File: config.mk
export PLATFORM = ihp-sg13g2
export DESIGN_NAME = fighter_ctrl_flat
export DESIGN_NICKNAME = d
export VERILOG_FILES = /design/src/rtl/fighter_pkg.sv /design/src/rtl/fighter_ctrl_if.sv /design/src/rtl/fighter_ctrl_frame_counter.sv /design/src/rtl/fighter_ctrl.sv /design/src/flat_wrapper.sv
export SDC_FILE = /design/constraint.sdc
export NUM_CORES = 1
export LEC_CHECK = 0
export ABC_CLOCK_PERIOD_IN_PS = 2980
export BUFFER_PORTS_ARGS = -buffer_cell sg13g2_buf_2
export CORE_UTILIZATION = 25
export CTS_BUF_LIST = sg13g2_buf_8 sg13g2_buf_16
export DETAILED_ROUTE_END_ITERATION = 6
export GPL_TIMING_DRIVEN = 0
export PLACE_DENSITY = 0.47
export SLEW_MARGIN = 30
export SYNTH_ARGS = -nofsm -noshare
export SYNTH_HDL_FRONTEND = slang
export SYNTH_SLANG_ARGS = --single-unit
File: constraint.sdc
create_clock -name clk -period 2.98 [get_ports clk]
set_clock_uncertainty 0.05 [all_clocks]
set_input_delay 0.447 -clock clk [delete_from_list [all_inputs] [get_ports clk]]
set_output_delay 0.447 -clock clk [all_outputs]
set_load 0.01 [all_outputs]
File: src/rtl/fighter_pkg.sv
`default_nettype none
// ============================================================================
// Module  : fighter_pkg
// Brief   : State codes and body/attack box geometry shared by fighter_ctrl.
// Revision: 2.0 - second generation fighter controller
// ============================================================================
package fighter_pkg;

  typedef enum logic [3:0] {
    ST_IDLE        = 4'd0,
    ST_FWD         = 4'd1,
    ST_BACK        = 4'd2,
    ST_ATK_START   = 4'd3,
    ST_ATK_ACTIVE  = 4'd4,
    ST_ATK_RECOVER = 4'd5,
    ST_HITSTUN     = 4'd6,
    ST_BLOCKSTUN   = 4'd7
  } state_t;

  // Box offsets relative to posx / POS_Y.
  localparam int c_BODY_X1_OFS  = 37;
  localparam int c_BODY_X2_OFS  = 86;
  localparam int c_HIT_FAR_OFS  = 113;
  localparam int c_HIT_NEAR_OFS = 10;
  localparam int c_HIT_Y1_OFS   = 24;
  localparam int c_HIT_Y2_OFS   = 57;
  localparam int c_BODY_H       = 150;

  localparam int PUSHBACK = 6;

  function automatic logic is_stun(input state_t s);
    return (s == ST_HITSTUN) || (s == ST_BLOCKSTUN);
  endfunction

endpackage
`default_nettype wire

File: src/rtl/fighter_ctrl_if.sv
`default_nettype none
// ============================================================================
// Module  : fighter_ctrl_if
// Brief   : Player controls in, position/state/collision boxes out.
// Revision: 2.0 - second generation fighter controller
// ============================================================================
interface fighter_ctrl_if #(
  parameter int POS_W = 10
);
  logic             i_frame_tick;
  logic             i_left;
  logic             i_right;
  logic             i_attack;
  logic             i_hit_in;
  logic [POS_W-1:0] o_posx;
  logic [POS_W-1:0] o_posy;
  logic [3:0]       o_state;
  logic             o_hit_taken;
  logic             o_blocked;
  logic             o_hitbox_valid;
  logic [POS_W-1:0] o_hitbox_x1;
  logic [POS_W-1:0] o_hitbox_x2;
  logic [POS_W-1:0] o_hitbox_y1;
  logic [POS_W-1:0] o_hitbox_y2;
  logic [POS_W-1:0] o_hurtbox_x1;
  logic [POS_W-1:0] o_hurtbox_x2;
  logic [POS_W-1:0] o_hurtbox_y1;
  logic [POS_W-1:0] o_hurtbox_y2;

  modport master (
    output i_frame_tick, i_left, i_right, i_attack, i_hit_in,
    input  o_posx, o_posy, o_state, o_hit_taken, o_blocked, o_hitbox_valid,
    input  o_hitbox_x1, o_hitbox_x2, o_hitbox_y1, o_hitbox_y2,
    input  o_hurtbox_x1, o_hurtbox_x2, o_hurtbox_y1, o_hurtbox_y2
  );

  modport slave (
    input  i_frame_tick, i_left, i_right, i_attack, i_hit_in,
    output o_posx, o_posy, o_state, o_hit_taken, o_blocked, o_hitbox_valid,
    output o_hitbox_x1, o_hitbox_x2, o_hitbox_y1, o_hitbox_y2,
    output o_hurtbox_x1, o_hurtbox_x2, o_hurtbox_y1, o_hurtbox_y2
  );
endinterface
`default_nettype wire

File: src/rtl/fighter_ctrl_frame_counter.sv
`default_nettype none
// ============================================================================
// Module  : frame_counter
// Brief   : Frames-in-state counter; clears or advances on tick, saturates.
// Revision: 2.0 - second generation fighter controller
// ============================================================================
module frame_counter #(
  parameter int CNT_W = 8
) (
  input  logic             clk,
  input  logic             rst,
  input  logic             i_tick,
  input  logic             i_clr,
  output logic [CNT_W-1:0] o_cnt
);

  logic [CNT_W-1:0] r_cnt;

  always_ff @(posedge clk or posedge rst) begin
    if (rst) begin
      r_cnt <= '0;
    end else if (i_tick) begin
      if (i_clr) begin
        r_cnt <= '0;
      end else if (r_cnt != '1) begin
        r_cnt <= r_cnt + CNT_W'(1);
      end
    end
  end

  assign o_cnt = r_cnt;

endmodule
`default_nettype wire

File: src/rtl/fighter_ctrl.sv
`default_nettype none
// ============================================================================
// Module  : fighter_ctrl
// Brief   : Frame-paced player FSM (walk, 3-phase attack, hit/block stun)
//           with saturated X position and collision boxes.
//           Option macro PUSHBACK_EN: stun frames push the player away.
// Revision: 2.0 - second generation fighter controller
// ============================================================================
module fighter_ctrl
  import fighter_pkg::*;
#(
  parameter int SIDE         = 0,
  parameter int POS_W        = 10,
  parameter int SPEED        = 15,
  parameter int X_MIN        = 50,
  parameter int X_MAX        = 490,
  parameter int START_X0     = 210,
  parameter int START_X1     = 420,
  parameter int POS_Y        = 170,
  parameter int ATK_STARTUP  = 5,
  parameter int ATK_ACTIVE   = 2,
  parameter int ATK_RECOVERY = 16,
  parameter int STUN_FRAMES  = 12,
  parameter int CNT_W        = 8
) (
  input  logic          clk,
  input  logic          rst,
  fighter_ctrl_if.slave bus
);

  localparam logic [POS_W-1:0] c_START_X =
    (SIDE == 0) ? POS_W'(START_X0) : POS_W'(START_X1);
  localparam logic [POS_W-1:0] c_X_MIN = POS_W'(X_MIN);
  localparam logic [POS_W-1:0] c_X_MAX = POS_W'(X_MAX);
  localparam logic signed [POS_W:0] c_X_MIN_S = (POS_W+1)'(X_MIN);
  localparam logic signed [POS_W:0] c_X_MAX_S = (POS_W+1)'(X_MAX);
  localparam int c_FWD_I = (SIDE == 0) ? SPEED : -SPEED;
  localparam logic signed [POS_W:0] c_FWD_STEP = (POS_W+1)'(c_FWD_I);
`ifdef PUSHBACK_EN
  localparam int c_PUSH_I = (SIDE == 0) ? -PUSHBACK : PUSHBACK;
  localparam logic signed [POS_W:0] c_PUSH_STEP = (POS_W+1)'(c_PUSH_I);
`endif
  localparam logic [CNT_W-1:0] c_STARTUP_LAST = CNT_W'(ATK_STARTUP - 1);
  localparam logic [CNT_W-1:0] c_ACTIVE_LAST  = CNT_W'(ATK_ACTIVE - 1);
  localparam logic [CNT_W-1:0] c_RECOVER_LAST = CNT_W'(ATK_RECOVERY - 1);
  localparam logic [CNT_W-1:0] c_STUN_LAST    = CNT_W'(STUN_FRAMES - 1);

  state_t                  r_state;
  state_t                  w_next;
  logic                    w_reenter;
  logic                    w_enter;
  logic                    w_toward;
  logic                    w_away;
  logic [CNT_W-1:0]        w_cnt;
  logic [POS_W-1:0]        r_posx;
  logic [POS_W-1:0]        w_posx_next;
  logic signed [POS_W:0]   w_delta;
  logic signed [POS_W:0]   w_sum;
  logic                    r_hit_taken;
  logic                    r_blocked;

  assign w_toward = (SIDE == 0) ? bus.i_right : bus.i_left;
  assign w_away   = (SIDE == 0) ? bus.i_left  : bus.i_right;

  frame_counter #(
    .CNT_W (CNT_W)
  ) u_frame_counter (
    .clk    (clk),
    .rst    (rst),
    .i_tick (bus.i_frame_tick),
    .i_clr  (w_enter),
    .o_cnt  (w_cnt)
  );

  always_comb begin
    w_next    = r_state;
    w_reenter = 1'b0;
    case (r_state)
      ST_IDLE, ST_FWD, ST_BACK: begin
        if (bus.i_hit_in) begin
          w_next = (r_state == ST_BACK) ? ST_BLOCKSTUN : ST_HITSTUN;
        end else if (bus.i_attack) begin
          w_next = ST_ATK_START;
        end else if (bus.i_left && bus.i_right) begin
          w_next = ST_BACK;
        end else if (w_toward) begin
          w_next = ST_FWD;
        end else if (w_away) begin
          w_next = ST_BACK;
        end else begin
          w_next = ST_IDLE;
        end
      end
      ST_ATK_START: begin
        if (bus.i_hit_in)                 w_next = ST_HITSTUN;
        else if (w_cnt == c_STARTUP_LAST) w_next = ST_ATK_ACTIVE;
      end
      ST_ATK_ACTIVE: begin
        if (bus.i_hit_in)                w_next = ST_HITSTUN;
        else if (w_cnt == c_ACTIVE_LAST) w_next = ST_ATK_RECOVER;
      end
      ST_ATK_RECOVER: begin
        if (bus.i_hit_in)                 w_next = ST_HITSTUN;
        else if (w_cnt == c_RECOVER_LAST) w_next = ST_IDLE;
      end
      ST_HITSTUN, ST_BLOCKSTUN: begin
        // A fresh hit restarts the same stun rather than stacking.
        if (bus.i_hit_in)              w_reenter = 1'b1;
        else if (w_cnt == c_STUN_LAST) w_next = ST_IDLE;
      end
      default: w_next = ST_IDLE;
    endcase
  end

  assign w_enter = (w_next != r_state) || w_reenter;

  always_comb begin
    w_delta = '0;
    case (r_state)
      ST_FWD:  w_delta = c_FWD_STEP;
      ST_BACK: w_delta = -c_FWD_STEP;
      default: w_delta = '0;
    endcase
`ifdef PUSHBACK_EN
    if (is_stun(r_state)) w_delta = c_PUSH_STEP;
`endif
    w_sum = $signed({1'b0, r_posx}) + w_delta;
    if (w_sum < c_X_MIN_S) begin
      w_posx_next = c_X_MIN;
    end else if (w_sum > c_X_MAX_S) begin
      w_posx_next = c_X_MAX;
    end else begin
      w_posx_next = w_sum[POS_W-1:0];
    end
  end

  always_ff @(posedge clk or posedge rst) begin
    if (rst) begin
      r_state     <= ST_IDLE;
      r_posx      <= c_START_X;
      r_hit_taken <= 1'b0;
      r_blocked   <= 1'b0;
    end else begin
      r_hit_taken <= bus.i_frame_tick && w_enter && (w_next == ST_HITSTUN);
      r_blocked   <= bus.i_frame_tick && w_enter && (w_next == ST_BLOCKSTUN);
      if (bus.i_frame_tick) begin
        r_state <= w_next;
        r_posx  <= w_posx_next;
      end
    end
  end

  assign bus.o_posx         = r_posx;
  assign bus.o_posy         = POS_W'(POS_Y);
  assign bus.o_state        = r_state;
  assign bus.o_hit_taken    = r_hit_taken;
  assign bus.o_blocked      = r_blocked;
  assign bus.o_hitbox_valid = (r_state == ST_ATK_ACTIVE);

  assign bus.o_hurtbox_x1 = r_posx + POS_W'(c_BODY_X1_OFS);
  assign bus.o_hurtbox_x2 = r_posx + POS_W'(c_BODY_X2_OFS);
  assign bus.o_hurtbox_y1 = POS_W'(POS_Y);
  assign bus.o_hurtbox_y2 = POS_W'(POS_Y + c_BODY_H);
  assign bus.o_hitbox_y1  = POS_W'(POS_Y + c_HIT_Y1_OFS);
  assign bus.o_hitbox_y2  = POS_W'(POS_Y + c_HIT_Y2_OFS);

  generate
    if (SIDE == 0) begin : g_hit_faces_right
      assign bus.o_hitbox_x1 = r_posx + POS_W'(c_BODY_X1_OFS);
      assign bus.o_hitbox_x2 = r_posx + POS_W'(c_HIT_FAR_OFS);
    end else begin : g_hit_faces_left
      assign bus.o_hitbox_x1 = r_posx + POS_W'(c_HIT_NEAR_OFS);
      assign bus.o_hitbox_x2 = r_posx + POS_W'(c_BODY_X2_OFS);
    end
  endgenerate

endmodule
`default_nettype wire
File: src/flat_wrapper.sv
// flat-port wrapper written by rule: the top's interface ports become plain ports
module fighter_ctrl_flat import fighter_pkg::*;
#(
  parameter int SIDE         = 0,
  parameter int POS_W        = 10,
  parameter int SPEED        = 15,
  parameter int X_MIN        = 50,
  parameter int X_MAX        = 490,
  parameter int START_X0     = 210,
  parameter int START_X1     = 420,
  parameter int POS_Y        = 170,
  parameter int ATK_STARTUP  = 5,
  parameter int ATK_ACTIVE   = 2,
  parameter int ATK_RECOVERY = 16,
  parameter int STUN_FRAMES  = 12,
  parameter int CNT_W        = 8
)
  (clk, rst, bus_i_frame_tick, bus_i_left, bus_i_right, bus_i_attack, bus_i_hit_in, bus_o_posx, bus_o_posy, bus_o_state, bus_o_hit_taken, bus_o_blocked, bus_o_hitbox_valid, bus_o_hitbox_x1, bus_o_hitbox_x2, bus_o_hitbox_y1, bus_o_hitbox_y2, bus_o_hurtbox_x1, bus_o_hurtbox_x2, bus_o_hurtbox_y1, bus_o_hurtbox_y2);
  fighter_ctrl_if #(.POS_W(POS_W)) bus_i ();
  input  logic clk;
  input  logic rst;
  input wire logic [$bits(bus_i.i_frame_tick)-1:0] bus_i_frame_tick;
  input wire logic [$bits(bus_i.i_left)-1:0] bus_i_left;
  input wire logic [$bits(bus_i.i_right)-1:0] bus_i_right;
  input wire logic [$bits(bus_i.i_attack)-1:0] bus_i_attack;
  input wire logic [$bits(bus_i.i_hit_in)-1:0] bus_i_hit_in;
  output wire logic [$bits(bus_i.o_posx)-1:0] bus_o_posx;
  output wire logic [$bits(bus_i.o_posy)-1:0] bus_o_posy;
  output wire logic [$bits(bus_i.o_state)-1:0] bus_o_state;
  output wire logic [$bits(bus_i.o_hit_taken)-1:0] bus_o_hit_taken;
  output wire logic [$bits(bus_i.o_blocked)-1:0] bus_o_blocked;
  output wire logic [$bits(bus_i.o_hitbox_valid)-1:0] bus_o_hitbox_valid;
  output wire logic [$bits(bus_i.o_hitbox_x1)-1:0] bus_o_hitbox_x1;
  output wire logic [$bits(bus_i.o_hitbox_x2)-1:0] bus_o_hitbox_x2;
  output wire logic [$bits(bus_i.o_hitbox_y1)-1:0] bus_o_hitbox_y1;
  output wire logic [$bits(bus_i.o_hitbox_y2)-1:0] bus_o_hitbox_y2;
  output wire logic [$bits(bus_i.o_hurtbox_x1)-1:0] bus_o_hurtbox_x1;
  output wire logic [$bits(bus_i.o_hurtbox_x2)-1:0] bus_o_hurtbox_x2;
  output wire logic [$bits(bus_i.o_hurtbox_y1)-1:0] bus_o_hurtbox_y1;
  output wire logic [$bits(bus_i.o_hurtbox_y2)-1:0] bus_o_hurtbox_y2;
  assign bus_i.i_frame_tick = bus_i_frame_tick;
  assign bus_i.i_left = bus_i_left;
  assign bus_i.i_right = bus_i_right;
  assign bus_i.i_attack = bus_i_attack;
  assign bus_i.i_hit_in = bus_i_hit_in;
  assign bus_o_posx = bus_i.o_posx;
  assign bus_o_posy = bus_i.o_posy;
  assign bus_o_state = bus_i.o_state;
  assign bus_o_hit_taken = bus_i.o_hit_taken;
  assign bus_o_blocked = bus_i.o_blocked;
  assign bus_o_hitbox_valid = bus_i.o_hitbox_valid;
  assign bus_o_hitbox_x1 = bus_i.o_hitbox_x1;
  assign bus_o_hitbox_x2 = bus_i.o_hitbox_x2;
  assign bus_o_hitbox_y1 = bus_i.o_hitbox_y1;
  assign bus_o_hitbox_y2 = bus_i.o_hitbox_y2;
  assign bus_o_hurtbox_x1 = bus_i.o_hurtbox_x1;
  assign bus_o_hurtbox_x2 = bus_i.o_hurtbox_x2;
  assign bus_o_hurtbox_y1 = bus_i.o_hurtbox_y1;
  assign bus_o_hurtbox_y2 = bus_i.o_hurtbox_y2;
  fighter_ctrl #(.SIDE(SIDE), .POS_W(POS_W), .SPEED(SPEED), .X_MIN(X_MIN), .X_MAX(X_MAX), .START_X0(START_X0), .START_X1(START_X1), .POS_Y(POS_Y), .ATK_STARTUP(ATK_STARTUP), .ATK_ACTIVE(ATK_ACTIVE), .ATK_RECOVERY(ATK_RECOVERY), .STUN_FRAMES(STUN_FRAMES), .CNT_W(CNT_W)) u_core (.clk(clk), .rst(rst), .bus(bus_i));
endmodule
[Word-level counts from Yosys, hierarchy flattened]
Index checks and enable logic that the tools add are counted.
Cells by class
  order comparisons: 2
  reduce and logical (&&, ||, !) cells: 10
  add/subtract/negate cells: 5
  equal/unequal tests: 15
  muxes and demuxes: 22
Operators with widths (count)
  $mux W4: 12
  $eq A4 B3 Y1 const B: 6
  $pmux W11 S2: 1
  $add A10 B7 Y10 const B: 2
  $mux W10: 2
  $pmux W4 S5: 1
  $eq A8 B4 Y1 const B: 2
  $mux W8: 2
  $add A11 B11 Y11: 1
  $gt A11 B10 Y1 const B: 1
  $lt A11 B7 Y1 const B: 1
  $add A10 B6 Y10 const B: 1
  $add A8 B1 Y8 const B: 1
  $eq A4 B2 Y1 const B: 2
  $eq A8 B1 Y1 const B: 1
  $eq A8 B3 Y1 const B: 1
  $ne A8 B8 Y1 const B: 1
  $eq A4 B1 Y1 const B: 1
  $logic_and A1 B1 Y1: 4
  $logic_not A4 Y1: 1
  $ne A4 B4 Y1: 1
  $mux W1: 3
  $reduce_or A3 Y1: 1
  $mux W2: 1
  other kinds (4): 4
Word-level totals
  register bits after elaboration: 24
  output and inout bits: 107
  input port bits: 7

[Logic depth before layout (Yosys ltp)]
Gate-level depths: netlist of run 1.
  depth after elaboration: 10
  mapped depth: 11

[Cells and area by module]
Synthesis of run 1 repeated with hierarchy kept, for this count alone.
Unflattened totals
  cells, all modules: 386
  area, all modules: 4472.1 um^2
Modules (own cells, without submodules)
  fighter_ctrl: cells each 335, area an instance 3675.6 um^2, instances 1
  frame_counter: cells each 51, area an instance 796.4 um^2, instances 1

[Worst setup path before layout of run 1]
OpenSTA, ideal clock, no wires.
  path type: input to register
  start point: in bus_i_hit_in
  end point: reg u_core.u_frame_counter.r_cnt[2] (netlist: u_core.u_frame_counter.o_cnt[2])
  setup time: 0.117 ns
  arrival time: 1.572 ns
  required time: 2.813 ns
  setup slack: 1.242 ns
  stages: 10
  cell sequence: buf_1 > nor3_1 > nand4_1 > nand3_1 > o21ai_1 > mux2_1 > a21o_1 > buf_2 > o21ai_1 > a21o_1
On the way
  word-level cells in the longest chain between the ends: 6
  elaborated cells between the ends (all ways): 13
RTL lines
  from (decl): line flat_wrapper.sv:26  | input wire logic [$bits(bus_i.i_hit_in)-1:0] bus_i_hit_in;
  $mux W4, on equally long branches
  $pmux W4 S5: line fighter_ctrl.sv:78  | case (r_state)
  $ne A4 B4 Y1: line fighter_ctrl.sv:115  | assign w_enter = (w_next != r_state) || w_reenter;
  $logic_or A1 B1 Y1 *: line fighter_ctrl.sv:115
  $reduce_bool A2 Y1 (no source line)
  $reduce_and A2 Y1 (no source line)
  to (signal assigned): line fighter_ctrl_frame_counter.sv:26  | r_cnt <= r_cnt + CNT_W'(1);
  to (decl): line fighter_ctrl_frame_counter.sv:17  | logic [CNT_W-1:0] r_cnt;
Every way passes the cells marked *; elsewhere a longest branch is shown, timed or not.
A chain may end at the register's enable or synchronous reset.

[Worst setup path in the final report of run 1]
  start point: reg u_core.r_posx[1] (netlist: u_core.bus.o_posx[1])
  end point: out bus_o_hurtbox_x1[8]
On the way
  word-level cells in the longest chain between the ends: 1
RTL lines
  from (decl): line fighter_ctrl.sv:55  | logic [POS_W-1:0] r_posx;
  from (signal assigned): line fighter_ctrl.sv:140  | r_posx <= c_START_X;
  from (signal assigned): line fighter_ctrl.sv:148  | r_posx <= w_posx_next;
  $add A10 B6 Y10: line fighter_ctrl.sv:160  | assign bus.o_hurtbox_x1 = r_posx + POS_W'(c_BODY_X1_OFS);
  to (decl): line flat_wrapper.sv:37  | output wire logic [$bits(bus_i.o_hurtbox_x1)-1:0] bus_o_hurtbox_x1;
Every way passes these cells.

==> results of run 1 <==
-- registers in the layout (all words and copies together), names as in the netlist --
register	flops
u_core.bus.o_posx	9
u_core.u_frame_counter.o_cnt	8
u_core.bus.o_state	3
u_core.bus.o_blocked	1
u_core.bus.o_hit_taken	1
-- power breakdown --
| part | switching (W) | internal, W |
|---|---|---|
| combinational | 0.000840 | 0.000686 |
| clock | 0.0000772 | 0.000126 |
| sequential | 0.0000583 | 0.000521 |
| total | 0.000975 | 0.00133 |
-- cell usage in the layout (no fill, tap or decap) --
cell,count
buf_1,97
buf_2,63
tielo,34
o21ai_1,33
nand2_1,28
nor2_1,27
xnor2_1,24
dfrbpq_1,22
tiehi,18
a21oi_1,17
inv_1,15
nand3_1,13
nor3_1,12
nor2b_1,10
and2_1,10
buf_8,9
nand2b_1,9
a21o_1,9
a22oi_1,8
nor4_1,6
nand4_1,5
nand3b_1,5
a221oi_1,5
and3_1,4
mux2_1,4
and4_1,3
or3_1,3
nand2b_2,2
nor2_2,2
nor4_2,2
inv_2,1
buf_4,1
nor2b_2,1
inv_8,1
a21oi_2,1
or4_1,1
or2_1,1
-- layout make-up --
class / instances / area share [%]
Buffer: 84 / 12.4
Timing Repair Buffer: 81 / 12.5
Clock inverter: 2 / 0.196
Inverter: 15 / 1.73
Sequential cell: 22 / 19.4
Tie cell: 52 / 6.78
Multi-Input combinational cell: 245 / 44.9
Clock buffer: 5 / 2.12
-- path summary, 6_finish.rpt --
kind                                                    to  slack (ns)                            start
max in group asynchronous             u_core.bus.o_posx[0]        1.91                              rst
hold reg to reg            u_core.u_frame_counter.o_cnt[5]        0.26  u_core.u_frame_counter.o_cnt[5]
setup reg to reg                      u_core.bus.o_posx[0]        0.75             u_core.bus.o_posx[3]
setup / recovery                       bus_o_hurtbox_x1[8]        0.74             u_core.bus.o_posx[1]
min in group asynchronous             u_core.bus.o_posx[6]        0.64                              rst
hold / removal             u_core.u_frame_counter.o_cnt[5]        0.26  u_core.u_frame_counter.o_cnt[5]
-- cells by family after synthesis --
group,count (synthesis)
multiplexers,4
AND/OR/NAND/NOR,144
flip-flops,22
XOR/XNOR,24
buffers and inverters,99
AO/OA/AOI/OAI,73
other,2
-- metal layers --
layer   up-vias  share of wire [%]  routed length, µm  track usage, %
Metal5        -                  0                  0               0
Metal3       42                 45               5310            8.82
Metal4        0                2.2                255               0
Metal1     1429                  -                  -               -
Metal2     1205                 53               6250            14.6
-- worst max-delay path: cells and delay by family, from the launching register on --
family          cells  cell delay [ns]
simple gates        3             0.49
compound gates      2             0.38
xor+xnor            1             0.12
flops               1             0.21
buf+inv             4             0.40
-- stage by stage --
step | instances | worst slack (ns) | hold slack [ns] | area, µm² | utilization [%]
final | 506 | 0.738 | 0.259 | 5560 | 32.8
after global routing | 506 | 0.441 | 0.294 | 5560 | 32.8
after CTS | 506 | 0.680 | 0.261 | 5560 | 32.8
after detailed placement | 499 | 0.762 | 0.254 | 5430 | 32.0
after global placement | 478 | 0.925 | 0.249 | 5280 | 31.1
after floorplan | 418 | 1.24 | 0.228 | 4740 | -
==> results.toml, run 1 <==
[status]
status = "finished, final reports clean"

[synth]
yosys_warnings = 1
synth_comb_area_leader = "simple AND/OR/NAND/NOR gates"
synth_most_common_cell = "buf_1"
synth_compound_area_share_pct = 17.0
synth_xor_area_share_pct = 7.96
synth_commonest_cells = "76 x buf_1, 33 x o21ai_1, 28 x nand2_1"
ys_ff_latch = 22
ys_seq_area_share_pct = 24.6
synth.area.mux_share_pct = 1.66
synth_area_um2 = 4370
syn-instance-count = 368
synth_top_area_share_pct = 24.6
ys.flop_type = "dfrbpq_1"
yosys-top-cells-area = "dfrbpq_1 25%, buf_1 13%, xnor2_1 8.0%"
yosys.area.top_type = "dfrbpq_1"
syn_avg_cell_area_um2 = 11.9
synth_cell_types = 37
yosys.area_share.simple_pct = 30.5

[power]
powerDensity_nw_per_um2 = 415
total_power_w = 0.00231
ir_drop_mv = 4.65
power_leakage_nw = 728

[detailed_routing]
vias = 2676
drc = 0
drtPass1Iterations = 4
routedWlPerCell_um = 23.4
drtIter0Drc = 140
finalWirelength_um = 11800
vias_per_cell = 5.29
drtAntennaViolNets = 0

[sta]
fanout_violations = 0
setup_viol = 0
clock.fmax_mhz = 446
drv_slew = 0
report.final.hold_viol_count = 0
relSlewSlack_pct = 86.9
rsz0062_at_grt = "no"
fin_crit_sh_pct = 75.2
finalSetupTns_ns = 0
tightest_slew_ns = 0.328
finalCriticalPeriod_ns = 2.24

[grt]
grt_max_degree = 9
antenna_found_initial = 0
grt.overflow.total = 0
grt_usage_pct = 5.69
first_global_vias = 2677
grt_pass1_wl_um = 18500

[min_path]
hold_path.class = "reg -> reg"
hold_depth = 2

[clocking]
clk_pin_slew_ns = 0.03
cts_max_level = 2
ctsHoldBuffers = 0
post-cts-setup-buffers = 0
cts_root_buf = "buf_8"
clk_path_buf_depth = 2
clk_latency_ns = 0.14
cts_tree = "built"
cts_buffers = 5
cts_resized = 0
clock-sinks = 22

[finish]
syn_to_final_growth_pct = 27.2
nFillCells = 1187
ff_latch_area_um2 = 1080
finish.net_count = 513
drive_gt1_share_pct = 16.4
multi_input_area_um2 = 2500
diodes = 0

[floorplanning]
well_tap_count = 0
core_um2 = 17000
num_io_pins = 114
die_w_um = 167
die-height_um = 167
num_rows = 34
dieArea_um2 = 28000
start_util_pct = 25.8

[placed_design]
gp_routability_congestion = 0.525
io_buffers = 60
place_hpwl_um = 9980

[setup_path]
startpoint_type = "register"
path_max_fanout = 8
worstSetupPathType = "reg -> out"
worst_path_largest_cell_delay_ns = 0.23
setup.worst_path.end_class = "primary output"
crit_slowest_cell = "nor2b_1"
cp.arrival_ns = 1.74
required_ns = 2.48
cp_cell_sequence = "buf_4 -> buf_1 -> nor2b_1 -> o21ai_1 -> o21ai_1 -> nand2_1 -> nor2_1 -> xnor2_1 -> buf_1 -> buf_2"
rr_worst_depth = 11

[run]
cap_viol_max_count = 0
No activity file was read; power rests on OpenSTA's default activity.
==> run 2: changes to the inputs <==
Settings changed: ABC_CLOCK_PERIOD_IN_PS 2980 to 2300.
Clock period 2.98 ns to 2.3 ns, I/O delays scaled along.
==> results.toml, run 2 (same netlist as run 1, synthesis figures left out) <==
[run]
cap_viol_max_count = 0

[sta]
rsz0062_at_grt = "yes"
fin_crit_sh_pct = 88.1
relSlewSlack_pct = 89.2
finalSetupTns_ns = 0
report.final.hold_viol_count = 0
drv_slew = 0
tightest_slew_ns = 0.271
fin_hold_ws_ns = 0.259
clock.fmax_mhz = 493
setup_viol = 0
finalCriticalPeriod_ns = 2.03
fanout_violations = 0

[detailed_routing]
drtPass1Iterations = 4
metal4_length_um = 306
drc = 0
finalWirelength_um = 11800
drtAntennaViolNets = 0
wl_metal2_um = 6230
routedWlPerCell_um = 23.1
vias = 2696
drtIter0Drc = 180
vias_per_cell = 5.28
wl_metal3_um = 5290

[clocking]
cts_root_buf = "buf_8"
clk_pin_slew_ns = 0.03
cts_tree = "built"
clk_path_buf_depth = 2
cts_buffers = 5
clk_latency_ns = 0.14
cts_max_level = 2
clock-sinks = 22
ctsHoldBuffers = 0

[power]
intPower_w = 0.00174
clkPwrFrac_pct = 8.8
p_comb_share_pct = 66.2
total_power_w = 0.00300
p_seq_share_pct = 25.0
power_leakage_nw = 726
switching_power_w = 0.00126
switching_share_pct = 42.1
powerDensity_nw_per_um2 = 535
ir_drop_mv = 6.02

[min_path]
hp-start = "u_core.u_frame_counter.o_cnt[5]"
hold_path_end = "u_core.u_frame_counter.o_cnt[5]"
hold_depth = 2
hold_path.class = "reg -> reg"

[setup_path]
setup.worst_path.end_class = "primary output"
reg2reg_from = "u_core.bus.o_posx[3]"
worstSetupPathType = "reg -> out"
critPathTopFamily = "buffers and inverters"
path_max_fanout = 8
r2r_setup_slack_ns = 0.33
worstPathBufferInverterCount = 4
startpoint_type = "register"
rr_worst_depth = 14
cp_cell_sequence = "buf_4 -> buf_1 -> nor2b_2 -> o21ai_1 -> o21ai_1 -> nand2_1 -> nor2_1 -> xnor2_1 -> buf_1 -> buf_2"
required_ns = 1.90
r2r-end = "u_core.bus.o_posx[2]"
crit_slowest_cell = "dfrbpq_1"
worst_path_largest_cell_delay_ns = 0.21
cp.arrival_ns = 1.63

[finish]
diodes = 0
syn_to_final_growth_pct = 28.3
fin_util_pct = 33.1
final_cells = 511
final_common_cell = "buf_1"
layout_common_cells = "100 x buf_1, 64 x buf_2, 34 x tielo"
ff_latch_area_um2 = 1080
drive_gt1_share_pct = 16.8
multi_input_area_um2 = 2500
finish.net_count = 518
largest_reg_flops = 9
nFillCells = 1184

[grt]
grt_pass1_wl_um = 18500
grt.overflow.total = 0
grt_max_degree = 9
grt_usage_pct = 5.69
antenna_found_initial = 0
first_global_vias = 2677

[placed_design]
place_hpwl_um = 9980
io_buffers = 60
numPlacedInstances = 499
gp_routability_congestion = 0.525

[floorplanning]
start_util_pct = 25.8
die-height_um = 167
core_um2 = 17000
die_w_um = 167
well_tap_count = 0
dieArea_um2 = 28000
num_io_pins = 114
num_rows = 34

[status]
status = "finished, final reports clean"
[run 2: power groups by stage]
stage / clock network, W / logic (W) / registers, W
3_5_place_dp: 0 / 0.00199 / 0.000759
4_1_cts: 0.000275 / 0.00200 / 0.000755
3_3_place_gp: 0 / 0.00193 / 0.000755
5_1_grt: 0.000290 / 0.00221 / 0.000766
6_report: 0.000264 / 0.00199 / 0.000751
2_1_floorplan: 0 / 0.00122 / 0.000753
[run 2: cell type report]
cell class	instances	share of cell area, %
Clock inverter	2	0.194
Inverter	15	1.71
Timing Repair Buffer	86	13.2
Tie cell	52	6.72
Buffer	84	12.3
Clock buffer	5	2.10
Multi-Input combinational cell	245	44.6
Sequential cell	22	19.2
[run 2: worst min-delay path, stage by stage (launching register included)]
cell and delay [ns]:
dfrbpq_1 0.19, a21oi_1 0.05, a21oi_1 0.03
[run 2: per-stage QoR]
step / instance area (µm²) / setup slack (ns)
after floorplan: 4740 / 0.662
after global placement: 5280 / 0.245
after detailed placement: 5430 / 0.0819
after CTS: 5560 / 0.0720
after global routing: 5610 / -0.00150
final: 5610 / 0.273
[run 2: worst max-delay path by stage]
stage                                startpoint                   end  slack, ns  depth (start not counted)
after floorplan           u_core.bus.o_state[0]  u_core.bus.o_posx[0]       0.66                         10
after global placement     u_core.bus.o_posx[0]  u_core.bus.o_posx[0]       0.24                          9
after detailed placement   u_core.bus.o_posx[3]  u_core.bus.o_posx[0]       0.08                         11
after CTS                  u_core.bus.o_posx[3]  u_core.bus.o_posx[0]       0.07                         11
after global routing       u_core.bus.o_posx[1]   bus_o_hurtbox_x1[8]     -0.002                         10
final                      u_core.bus.o_posx[1]   bus_o_hurtbox_x1[8]       0.27                         10
[run 2: per-layer routing]
metal   track usage [%]  part of all wire, %  up-vias
Metal1                -                    -     1437
Metal2             14.6                   53     1204
Metal3             8.82                   45       55
Metal4                0                  2.6        0
Metal5                0                    0        -
[run 2: repair_timing]
| action | in CTS | in global routing |
|---|---|---|
| gates resized for setup | 0 | 1 |
| setup buffers | 0 | 5 |
| setup endpoints to repair | 0 | 6 |
==> run 3: changes to the inputs <==
Settings changed: CTS_BUF_LIST sg13g2_buf_8 sg13g2_buf_16 to sg13g2_buf_2, GPL_TIMING_DRIVEN 0 to not set.
==> results.toml, run 3 (same netlist as run 1, synthesis figures left out) <==
[power]
intPower_w = 0.00147
clkPwrFrac_pct = 5.1
powerDensity_nw_per_um2 = 544
switching_power_w = 0.00118
power_leakage_nw = 762
p_comb_share_pct = 65.5
p_seq_share_pct = 29.3
switching_share_pct = 44.4
total_power_w = 0.00264
ir_drop_mv = 3.97

[setup_path]
crit_slowest_cell = "dfrbpq_1"
r2r-end = "u_core.bus.o_posx[0]"
rr_worst_depth = 10
cp.arrival_ns = 1.64
crit_top_cell = "o21ai_1"
reg2reg_from = "u_core.bus.o_posx[5]"
required_ns = 1.90
setup.worst_path.end_class = "primary output"
worstPathBufferInverterCount = 2
path_max_fanout = 6
worstSetupPathType = "reg -> out"
critPathTopFamily = "simple AND/OR/NAND/NOR gates"
worst_path_largest_cell_delay_ns = 0.27
cp_cell_sequence = "buf_1 -> nor2b_2 -> o21ai_1 -> o21ai_1 -> nand2_1 -> nor2_1 -> xnor2_1 -> buf_2"
r2r_setup_slack_ns = 0.37
startpoint_type = "register"

[sta]
setup_viol = 0
tightest_slew_ns = 0.303
rsz0062_at_grt = "no"
fanout_violations = 0
finalCriticalPeriod_ns = 2.03
relSlewSlack_pct = 87.9
report.final.hold_viol_count = 0
clock.fmax_mhz = 491
setup_slack_ns = 0.265
drv_slew = 0
finalSetupTns_ns = 0
fin_crit_sh_pct = 88.5

[finish]
final_common_cell = "buf_2"
largest_reg_flops = 9
syn_to_final_growth_pct = 11.1
diodes = 0
layout_common_cells = "66 x buf_2, 34 x tielo, 33 x o21ai_1"
drive_gt1_share_pct = 17.9
finish.net_count = 436

[placed_design]
io_buffers = 61
gp_routability_congestion = 0.529
place_hpwl_um = 8830
preCtsSetupSlack_ns = 0.371

[detailed_routing]
drtPass1Iterations = 4
vias = 2384
drtAntennaViolNets = 0
finalWirelength_um = 10500
drtIter0Drc = 138
vias_per_cell = 5.56
routedWlPerCell_um = 24.5
drc = 0

[floorplanning]
core_um2 = 17000
die_w_um = 167
num_io_pins = 114
num_rows = 34
start_util_pct = 25.8
dieArea_um2 = 28000
well_tap_count = 0
die-height_um = 167

[min_path]
hp-start = "u_core.u_frame_counter.o_cnt[4]"
hold_path.class = "reg -> reg"
hold_path_end = "u_core.u_frame_counter.o_cnt[4]"
hold_depth = 2

[clocking]
post-cts-setup-buffers = 0
clk_pin_slew_ns = 0.08
cts_buffers = 5
ctsHoldBuffers = 0
cts_max_level = 2
cts_root_buf = "buf_2"
cts_resized = 0
cts_tree = "built"
clk_path_buf_depth = 2
clock-sinks = 22
clk_latency_ns = 0.20

[grt]
grt.overflow.total = 0
antenna_found_initial = 0
grt_max_degree = 9
grt_usage_pct = 4.97
first_global_vias = 2479
grt_pass1_wl_um = 16400

[run]
cap_viol_max_count = 0

[status]
status = "finished, final reports clean"
## run 3: stage by stage
step | hold slack [ns] | instance area [µm²] | instances | utilization, %
CTS | 0.273 | 4860 | 429 | 28.6
detailed placement | 0.251 | 4800 | 422 | 28.3
finish | 0.272 | 4860 | 429 | 28.6
global route | 0.259 | 4860 | 429 | 28.6
global placement | 0.246 | 4800 | 422 | 28.3
floorplan | 0.228 | 4740 | 418 | -
## run 3: worst max-delay path by stage
stage	startpoint	endpoint	slack, ns	cells after the start
2_1_floorplan	u_core.bus.o_state[0]	u_core.bus.o_posx[0]	0.66	10
3_3_place_gp	u_core.bus.o_posx[0]	u_core.bus.o_posx[0]	0.39	10
3_5_place_dp	u_core.bus.o_posx[0]	bus_o_hitbox_x1[8]	0.37	8
4_1_cts	u_core.bus.o_posx[0]	bus_o_hitbox_x1[8]	0.11	8
5_1_grt	u_core.bus.o_posx[0]	bus_o_hitbox_x1[8]	0.05	8
6_report	u_core.bus.o_posx[0]	bus_o_hitbox_x1[8]	0.27	8
## run 3: area by class of cell
class                      count  area [µm²]
fill                        1224       12100
multi-input combinational    245        2500
sequential                    22        1080
timing repair buffer          88         749
tie                           52         377
inverter                      15        96.2
clock buffer                   5        45.4
clock inverter                 2        10.9
## run 3: worst min-delay path, cell delays in order (launching register included)
cell and delay [ns]:
dfrbpq_1 0.22, a21oi_1 0.05, a21oi_1 0.03
## run 3: power by group through the flow
stage	Combinational (W)	Clock (W)	Sequential, W
after floorplan	0.00122	0	0.000753
after global placement	0.00176	0	0.000789
after detailed placement	0.00175	0	0.000789
after CTS	0.00176	0.000146	0.000776
after global routing	0.00193	0.000163	0.000792
final	0.00173	0.000136	0.000776
## run 3: layer usage
layer | vias up | global-route usage, % | wire length (µm)
Metal4 | 0 | 0 | 140
Metal3 | 29 | 7.92 | 4810
Metal1 | 1265 | - | -
Metal2 | 1090 | 12.5 | 5570
Metal5 | - | 0 | 0
